**config.mk**
```make
export PLATFORM = asap7
export DESIGN_NAME = packet_flit_splitter
export DESIGN_NICKNAME = d
export VERILOG_FILES = /design/src/rtl/packet_flit_splitter.sv
export SDC_FILE = /design/constraint.sdc
export NUM_CORES = 1
export LEC_CHECK = 0
export BUFFER_PORTS_ARGS = -buffer_cell BUFx2_ASAP7_75t_R
export CORE_MARGIN = 1
export CORE_UTILIZATION = 58
export CORNER = TC
export CTS_CLUSTER_DIAMETER = 25
export CTS_CLUSTER_SIZE = 10
export DETAILED_ROUTE_END_ITERATION = 7
export PLACE_DENSITY = 0.91
export RECOVER_POWER = 25
export SLEW_MARGIN = 20
export SYNTH_ARGS = -nofsm -noshare
export SYNTH_HDL_FRONTEND = slang
export SYNTH_SLANG_ARGS = --single-unit
```
**constraint.sdc**
```tcl
# times in ps, capacitances in fF
create_clock -name clk -period 320 [get_ports clk]
set_clock_uncertainty 10 [all_clocks]
set_input_delay 32 -clock clk [delete_from_list [all_inputs] [get_ports clk]]
set_output_delay 32 -clock clk [all_outputs]
set_load 5 [all_outputs]
```
**src/rtl/packet_flit_splitter.sv**
```systemverilog
// Packet-to-flit serialiser for the NoC injection port: queues whole packets,
// tags each with a packet_id and emits FLIT_COUNT flits per packet, MSB slice first.
module packet_flit_splitter #(
    parameter int NODE_COUNT      = 8,
    parameter int NODE_ID         = 0,
    parameter int PACKET_ID_WIDTH = 5,
    parameter int PAYLOAD         = 32,
    parameter int FLIT_PAYLOAD    = 8,
    parameter int QUEUE_DEPTH     = 2,
    localparam int NODE_W     = (NODE_COUNT > 1) ? $clog2(NODE_COUNT) : 1,
    localparam int ID_W       = PACKET_ID_WIDTH,
    localparam int FLIT_COUNT = (PAYLOAD + FLIT_PAYLOAD - 1) / FLIT_PAYLOAD,
    localparam int IDX_W      = (FLIT_COUNT > 1) ? $clog2(FLIT_COUNT) : 1,
    localparam int FLIT_WIDTH = 1 + 2 * NODE_W + FLIT_PAYLOAD + ID_W + IDX_W
) (
    input  logic                  clk,
    input  logic                  rst,
    input  logic                  ce,
    input  logic                  valid_in,
    output logic                  ready_in,
    input  logic [PAYLOAD-1:0]    packet_in,
    input  logic [NODE_W-1:0]     node_dest_in,
    output logic [FLIT_WIDTH-1:0] flit_out,
    output logic                  flit_valid,
    input  logic                  flit_ready,
    output logic [ID_W-1:0]       packet_id_out,
    output logic                  busy
);

    localparam int PADW  = FLIT_COUNT * FLIT_PAYLOAD;
    localparam int PTR_W = (QUEUE_DEPTH > 1) ? $clog2(QUEUE_DEPTH) : 1;
    localparam int CNT_W = $clog2(QUEUE_DEPTH + 1);

    localparam logic [PTR_W-1:0]  PTR_LAST   = PTR_W'(QUEUE_DEPTH - 1);
    localparam logic [CNT_W-1:0]  CNT_FULL   = CNT_W'(QUEUE_DEPTH);
    localparam logic [IDX_W-1:0]  IDX_LAST   = IDX_W'(FLIT_COUNT - 1);
    localparam logic [NODE_W-1:0] NODE_START = NODE_W'(NODE_ID);

    typedef enum logic [0:0] {
        S_IDLE,
        S_SEND
    } state_e;

    state_e              state_q, state_d;
    logic [PAYLOAD-1:0]  pkt_mem_q  [QUEUE_DEPTH];
    logic [NODE_W-1:0]   dest_mem_q [QUEUE_DEPTH];
    logic [ID_W-1:0]     id_mem_q   [QUEUE_DEPTH];
    logic [PTR_W-1:0]    head_q, head_d, tail_q, tail_d;
    logic [CNT_W-1:0]    count_q, count_d;
    logic [IDX_W-1:0]    idx_q, idx_d;
    logic [ID_W-1:0]     id_cnt_q, id_cnt_d;

    logic                not_empty, full, push, xfer, last, pop;
    logic [PADW-1:0]     padded;
    logic [FLIT_PAYLOAD-1:0] slices [FLIT_COUNT];
    logic [FLIT_PAYLOAD-1:0] flit_data;

    assign not_empty  = (count_q != '0);
    assign full       = (count_q == CNT_FULL);
    assign ready_in   = ce & ~full;
    assign push       = valid_in & ready_in;
    assign flit_valid = ce & (state_q == S_SEND) & not_empty;
    assign xfer       = flit_valid & flit_ready;
    assign last       = (idx_q == IDX_LAST);
    assign pop        = xfer & last;
    assign busy       = not_empty;

    always_comb begin
        head_d   = head_q;
        tail_d   = tail_q;
        count_d  = count_q;
        idx_d    = idx_q;
        id_cnt_d = id_cnt_q;
        state_d  = state_q;

        if (xfer) begin
            idx_d = last ? '0 : idx_q + 1'b1;
        end
        if (pop) begin
            head_d = (head_q == PTR_LAST) ? '0 : head_q + 1'b1;
        end
        if (push) begin
            tail_d   = (tail_q == PTR_LAST) ? '0 : tail_q + 1'b1;
            id_cnt_d = id_cnt_q + 1'b1;
        end

        if (push && !pop) begin
            count_d = count_q + 1'b1;
        end else if (pop && !push) begin
            count_d = count_q - 1'b1;
        end

        case (state_q)
            S_IDLE:  if (push) state_d = S_SEND;
            S_SEND:  if (count_d == '0) state_d = S_IDLE;
            default: state_d = S_IDLE;
        endcase
    end

    always_ff @(posedge clk) begin
        if (rst) begin
            state_q  <= S_IDLE;
            head_q   <= '0;
            tail_q   <= '0;
            count_q  <= '0;
            idx_q    <= '0;
            id_cnt_q <= '0;
        end else begin
            state_q  <= state_d;
            head_q   <= head_d;
            tail_q   <= tail_d;
            count_q  <= count_d;
            idx_q    <= idx_d;
            id_cnt_q <= id_cnt_d;
        end
    end

    // Entry storage needs no reset: count_q alone decides which slots are live.
    always_ff @(posedge clk) begin
        if (push && !rst) begin
            pkt_mem_q[tail_q]  <= packet_in;
            dest_mem_q[tail_q] <= node_dest_in;
            id_mem_q[tail_q]   <= id_cnt_q;
        end
    end

    always_comb begin
        padded = '0;
        padded[PADW-1 -: PAYLOAD] = pkt_mem_q[head_q];
        for (int unsigned k = 0; k < FLIT_COUNT; k++) begin
            slices[k] = padded[PADW - 1 - k * FLIT_PAYLOAD -: FLIT_PAYLOAD];
        end
        flit_data = slices[idx_q];

        flit_out      = '0;
        packet_id_out = '0;
        if (not_empty) begin
            flit_out      = {1'b1, dest_mem_q[head_q], flit_data, id_mem_q[head_q],
                             NODE_START, idx_q};
            packet_id_out = id_mem_q[head_q];
        end
    end

endmodule

```
==> results of run 1 <==
## worst min-delay path by stage
stage,start,end,slack (ps),cells past startpoint
2_1_floorplan,node_dest_in[0],dest_mem_q[0][0],30,1
3_3_place_gp,id_mem_q[1][0],id_mem_q[1][0],44,1
3_5_place_dp,id_mem_q[1][1],id_mem_q[1][1],45,1
4_1_cts,packet_in[14],pkt_mem_q[1][14],0.06,4
5_1_grt,packet_in[24],pkt_mem_q[1][24],-1,4
6_report,packet_in[24],pkt_mem_q[1][24],4,4
## through the flow
| stage | instances | setup slack, ps |
|---|---|---|
| finish | 758 | -41.60 |
| global route | 758 | -54.28 |
| CTS | 733 | -33.80 |
| detailed placement | 616 | 31.81 |
| global placement | 616 | 33.48 |
| floorplan | 502 | 40.24 |
## cell usage after synthesis
| library cell | number |
|---|---|
| XNOR2x2 | 3 |
| BUFx3 | 10 |
| INVx1 | 47 |
| TIELOx1 | 1 |
| AO21x1 | 67 |
| AOI21x1 | 7 |
| XNOR2x1 | 1 |
| DFFHQNx1 | 93 |
| INVx2 | 1 |
| BUFx2 | 30 |
| NAND3x1 | 1 |
| NOR3x1 | 2 |
| AND2x2 | 48 |
| OR4x1 | 1 |
| AND3x1 | 13 |
| NOR3x2 | 2 |
| OR3x1 | 19 |
| AND5x2 | 1 |
| XOR2x2 | 1 |
| AND3x2 | 1 |
| OA21x2 | 7 |
| NOR2x1 | 36 |
| OR5x1 | 2 |
| OA211x2 | 41 |
| AND4x1 | 1 |
| NAND2x2 | 1 |
| OR2x2 | 2 |
| NAND2x1 | 53 |
| AO21x2 | 4 |
| BUFx6f | 4 |
## power by group
part | internal [mW] | switching [mW]
Sequential | 0.483 | 0.0518
Combinational | 0.165 | 0.131
Clock | 0.152 | 0.128
Total | 0.799 | 0.311
## logic make-up after synthesis
group | Yosys count | synth area share (%)
flops | 93 | 42.83
other cells | 1 | 0.06908
xor+xnor | 5 | 1.289
buf+inv | 92 | 9.095
simple gates | 183 | 26.85
compound gates | 126 | 19.87
## layer usage
metal  vias up  global-route usage (%)  share of wire [%]
M7           -                       0                  0
M6           0                       0                  0
M5           2                   3.593                4.0
M4          78                   3.579                 12
M3         452                   26.78                 53
M2        2796                   24.74                 31
M1        1975                       -                  -
## final cells by class
type	instances	area share, %
Tap cell	76	2.675
Sequential cell	93	32.75
Clock buffer	14	2.869
Clock inverter	2	0.2816
Tie cell	3	0.1584
Multi-Input combinational cell	314	36.47
Inverter	48	2.570
Timing Repair Buffer	208	22.23
## flip-flops by register name, summed over array words and instances (netlist names), named ones only
| name | cells |
|---|---|
| pkt_mem_q | 64 |
| id_mem_q | 10 |
| dest_mem_q | 6 |
| id_cnt_q | 5 |
| count_q | 2 |
| idx_q | 2 |
| head_q | 1 |
| state_q | 1 |
| tail_q | 1 |
## worst register-to-register path, stage by stage (launching register included)
cell	delay (ps)
DFFHQNx1	63
BUFx2	24
INVx1	10
AO21x1	52
NOR3x2	35
BUFx6f	37
NOR2x1	62
AO21x1	21
BUFx2	19
## timing repair
| item | 4_1_cts | 5_1_grt |
|---|---|---|
| hold buffers | 95 | 18 |
| setup buffers | 2 | 4 |
| hold endpoints to repair | 73 | 24 |
| gates resized for setup | 54 | 14 |
| endpoints found under the setup margin | 23 | 23 |
| gates cloned | 4 | 3 |
| pin swaps | 2 | 7 |
==> impl_metrics.py, run 1 <==
metrics = {
    "status": {
        "outcome": "finished with violations",
        "violations": "setup timing",
    },
    "placement": {
        "hpwl_um": 847.3,
        "place_area_um2": 68.73,
        "port_buffers": 66,
        "gp_congestion": 0.5616,
    },
    "setup_path": {
        "worstPathMaxFanout": 6,
        "timing.rr.end": "pkt_mem_q[0][11]",
        "crit_slowest_cell": "DFFHQNx2",
        "rr_startpoint": "count_q[1]",
        "cpPeakStageDelay_ps": 67,
        "reg2reg_depth": 8,
        "path_buf_inv": 3,
        "critical_path_cell_count": 7,
        "ff2ff_setup_slack_ps": -23,
        "cp_data_arrival_time_ps": 320,
        "endpoint": "flit_out[10]",
        "cp.required_ps": 278,
        "cp-end-kind": "primary output",
        "path_cells": "BUFx6f, BUFx24, NAND2x1, OA211x2, OR3x1, AND3x1, BUFx3",
        "cp_top_family": "buffers and inverters",
        "path_class": "register to primary output",
        "worstSetupStartpointType": "register",
    },
    "clock_tree": {
        "cts_max_path_buffers": 2,
        "clock-sinks": 93,
        "cts_tree": "done",
        "cts.htree.levels": 3,
        "clk_latency_ps": 74,
        "cts_buffers": 9,
        "cts.clk_slew.worst_paths_ps": 51,
        "clockRootBuffer": "BUFx2",
    },
    "worst_hold_path": {
        "hp-class": "input port to register",
    },
    "routing": {
        "viasPerCell": 6.996,
        "drtIter0Drc": 146,
        "drc_errors": 0,
        "wl_m3_um": 867,
        "firstDrtPassIters": 4,
        "via_count": 5303,
        "drt-m2-wl_um": 501,
        "drt_wl_total_um": 1638,
        "wl_per_cell_um": 2.161,
        "postRouteAntennaNets": 0,
        "wl_m4_um": 202,
    },
    "timing": {
        "clock.fmax_mhz": 2766,
        "tns_ps": -955.4,
        "setup_viol_count_final": 61,
        "hold_violations": 0,
        "setup_ws_ps": -41.60,
        "rsz0062_at_grt": "true",
        "timing.hold.ws_ps": 3.901,
        "slew_viol_final": 0,
        "worstMarginPinSlew_ps": 138.0,
        "relSlewSlack_pct": 56.87,
        "layout_min_cycle_time_ps": 361.6,
        "post-route-period-util_pct": 113.0,
    },
    "pwr": {
        "ir_drop_uv": 6503,
        "p_per_area_nw_per_um2": 13410,
        "p_total_mw": 1.111,
        "power.static_leakage_nw": 83.78,
    },
    "layout": {
        "final_util_pct": 77.47,
        "n_fill_cell": 370,
        "diodes": 0,
        "most-common-layout-cells": "BUFx2 (170), DFFHQNx1 (92), AO21x1 (68)",
        "final_common_cell": "BUFx2",
        "drive_gt1_share_pct": 49.27,
        "seq_area_um2": 27.13,
        "nNetsFinal": 717,
        "area_growth_pct": 30.83,
        "multi_input_area_um2": 30.21,
        "final_area_um2": 82.84,
    },
    "floorplanning": {
        "rows": 38,
        "die_area_um2": 155.0,
        "pin_count": 70,
        "die_w_um": 12.45,
        "initial_core_util_pct": 59.22,
        "die_y_um": 12.45,
        "coreArea_um2": 106.9,
    },
    "synth": {
        "synth_seq_cells": 93,
        "syn_avg_cell_area_um2": 0.1266,
        "synth_cell_type_count": 30,
        "synth_area_leader_cell": "DFFHQNx1",
        "synthTopCellsByArea": "DFFHQNx1 (43%), AO21x1 (9.3%), OA211x2 (7.6%), NAND2x1 (7.3%), AND2x2 (6.6%)",
        "synth.yosys.seq_area_share_pct": 42.83,
        "synth.cell_area_um2": 63.32,
        "synth_top_area_share_pct": 42.83,
        "ys_warn_count": 1,
        "synthCells": 500,
    },
    "global_routing": {
        "track_usage_pct": 12.12,
        "grt_pass1_vias": 4832,
        "overflow": 0,
        "grt_max_degree": 55,
        "grt_pass1_wl_um": 2362,
    },
    "run": {
        "max_cap_viol_count": 0,
    },
}
(Power assumes the default switching activity.)
==> inputs of run 2 (changes only) <==
- ABC_AREA: not set -> 1
- CAP_MARGIN: not set -> 15
==> run 2 against run 1 <==
The run still ends with setup timing unresolved. Via count is 6.1% lower. Area after synthesis rose by 2.3%. Fmax increased by 1.2%. Design area shrank 1.4%. Core utilization decreased by 1.9 points. Sequential cell count unchanged. Count of clock-buffer cells in the layout is 2 lower. Sequential share of layout area increased by 0.50 points. Critical path depth shrank 1. Combinational power increased by 57%. Clock power decreased by 13%. Critical path type unchanged. Largest power group unchanged.
==> impl_metrics.py, run 2 <==
metrics = {
    "global_routing": {
        "grt_max_degree": 65,
        "overflow": 0,
        "grt_pass1_wl_um": 2196,
        "track_usage_pct": 10.44,
        "grt_pass1_vias": 4681,
    },
    "layout": {
        "nNetsFinal": 700,
        "final_common_cell": "BUFx2",
        "top_regs": "pkt_mem_q x64, id_mem_q x10, dest_mem_q x6",
        "seq_area_um2": 27.16,
        "largest_reg_flops": 64,
        "n_fill_cell": 435,
        "largest-register": "pkt_mem_q",
        "diodes": 0,
        "area_growth_pct": 26.12,
        "final_util_pct": 75.60,
        "drive_gt1_share_pct": 49.77,
        "multi_input_area_um2": 31.92,
        "most-common-layout-cells": "BUFx2 (186), NOR2x1 (93), DFFHQNx1 (90)",
    },
    "synth": {
        "syn_avg_cell_area_um2": 0.1346,
        "synthTopCellsByArea": "DFFHQNx1 (42%), NOR2x1 (13%), AO21x2 (12%), AO21x1 (6.1%), AOI21x1 (4.7%)",
        "ys_top_cells_by_count": "NOR2x1 (95), DFFHQNx1 (93), AO21x2 (79)",
        "synth.cell_area_um2": 64.76,
        "synth.yosys.seq_area_share_pct": 41.87,
        "synth_area_leader_cell": "DFFHQNx1",
        "synth_top_area_share_pct": 41.87,
        "ys_warn_count": 1,
        "synthCells": 481,
        "yosysMostFrequentCell": "NOR2x1",
        "synth-async-reset-ratio_pct": 0,
        "synth_seq_cells": 93,
        "synth_cell_type_count": 28,
        "synth_ff_type": "DFFHQNx1",
    },
    "clock_tree": {
        "cts_max_path_buffers": 2,
        "cts_buffers": 9,
        "cts.htree.levels": 3,
        "cts.clk_slew.worst_paths_ps": 50,
        "clk_latency_ps": 74,
        "cts_tree": "done",
        "clock-sinks": 93,
        "clockRootBuffer": "BUFx2",
    },
    "setup_path": {
        "cp.required_ps": 278,
        "path_class": "register to primary output",
        "cp-end-kind": "primary output",
        "worstPathMaxFanout": 21,
        "cp_data_arrival_time_ps": 315,
        "worstSetupStartpointType": "register",
        "ff2ff_setup_slack_ps": 3,
    },
    "floorplanning": {
        "coreArea_um2": 108.0,
        "pin_count": 70,
        "rows": 38,
        "die_w_um": 12.57,
        "die_area_um2": 157.9,
        "initial_core_util_pct": 59.95,
        "die_y_um": 12.57,
    },
    "routing": {
        "via_count": 4980,
        "drc_errors": 0,
        "firstDrtPassIters": 4,
        "drt_wl_total_um": 1394,
        "viasPerCell": 6.721,
        "postRouteAntennaNets": 0,
        "drtIter0Drc": 137,
        "wl_per_cell_um": 1.881,
    },
    "pwr": {
        "power.static_leakage_nw": 74.11,
        "p_total_mw": 1.384,
        "ir_drop_uv": 10950,
        "p_per_area_nw_per_um2": 16950,
    },
    "status": {
        "violations": "setup timing",
        "outcome": "finished with violations",
    },
    "worst_hold_path": {
        "hp-class": "input port to register",
    },
    "timing": {
        "setup_viol_count_final": 21,
        "post-route-period-util_pct": 111.7,
        "hold_violations": 0,
        "relSlewSlack_pct": 61.56,
        "setup_ws_ps": -37.44,
        "rsz0062_at_grt": "true",
        "slew_viol_final": 0,
        "worstMarginPinSlew_ps": 123.0,
        "layout_min_cycle_time_ps": 357.4,
        "clock.fmax_mhz": 2798,
    },
    "placement": {
        "hpwl_um": 816.5,
        "gp_congestion": 0.5543,
        "port_buffers": 66,
        "place_ws_ps": 26.46,
    },
    "run": {
        "max_cap_viol_count": 0,
    },
}
## run 2: cell types whose count changed in the layout (fill, tap and decap cells not counted), moves of 9 or more
cell,before,now
AO21x2,3,79
NOR2x1,36,93
AND2x2,48,3
OA211x2,41,1
INVx1,46,16
AO21x1,68,45
NAND2x1,53,33
AOI21x1,7,26
BUFx2,170,186
OR3x1,19,4
BUFx6f,23,14
## run 2: final timing paths
check / startpoint / depth (start not counted) / endpoint
setup reg to reg: count_q[0] / 7 / pkt_mem_q[1][12]
setup / recovery: register / 6 / flit_out[11]
hold / removal: packet_in[17] / 4 / pkt_mem_q[0][17]
hold reg to reg: state_q / 2 / state_q
## run 2: final cells by class
type | instances | share of cell area [%]
sequential | 93 | 33.26
clock inverter | 4 | 0.8211
clock buffer | 12 | 2.124
multi-input combinational | 326 | 39.08
timing repair buffer | 207 | 20.58
tap | 76 | 2.713
inverter | 20 | 1.267
tie | 3 | 0.1607
## run 2: per-stage QoR
stage	area, µm²	setup TNS (ps)	hold WS [ps]	instances
floorplan	64.85	0	30.20	483
global placement	68.25	0	46.69	596
detailed placement	68.25	0	46.37	596
CTS	79.36	-307.4	0.03246	712
global route	81.68	-565.4	0.06686	741
finish	81.68	-368.6	2.406	741
## run 2: what timing repair did
item | in CTS | in global routing
hold endpoints to repair | 79 | 42
gates resized for setup | 40 | 4
hold buffers | 92 | 27
gates cloned | 1 | 0
pin swaps | 3 | 6
setup buffers | 8 | 2
endpoints found under the setup margin | 22 | 23
## run 2: kinds of logic after synthesis
group                  count (synthesis)  synth area share (%)
XOR/XNOR                               1                0.2476
AO/OA/AOI/OAI                        175                 27.53
buffers and inverters                 61                 8.960
AND/OR/NAND/NOR                      150                 21.32
flip-flops                            93                 41.87
other                                  1               0.06754
## run 2: worst max-delay path: stages, from the launching register on
cell and delay (ps):
DFFHQNx2 87, BUFx16f 34, AO21x1 27, AO21x1 28
AOI21x1 14, OA21x2 29, BUFx6f 19
## run 2: report_power, final
group | leakage [nW] | internal (mW) | switching (mW)
registers | 21.4 | 0.569 | 0.106
clock network | 2.96 | 0.113 | 0.130
logic | 49.8 | 0.279 | 0.187
total | 74.1 | 0.961 | 0.424
## run 2: routing by layer
layer	wire length [µm]	track usage (%)	up-vias
M3	699	21.36	370
M6	0	0	0
M2	490	22.67	2593
M7	0	0	-
M1	-	-	1948
M5	60	3.893	0
M4	144	2.909	69
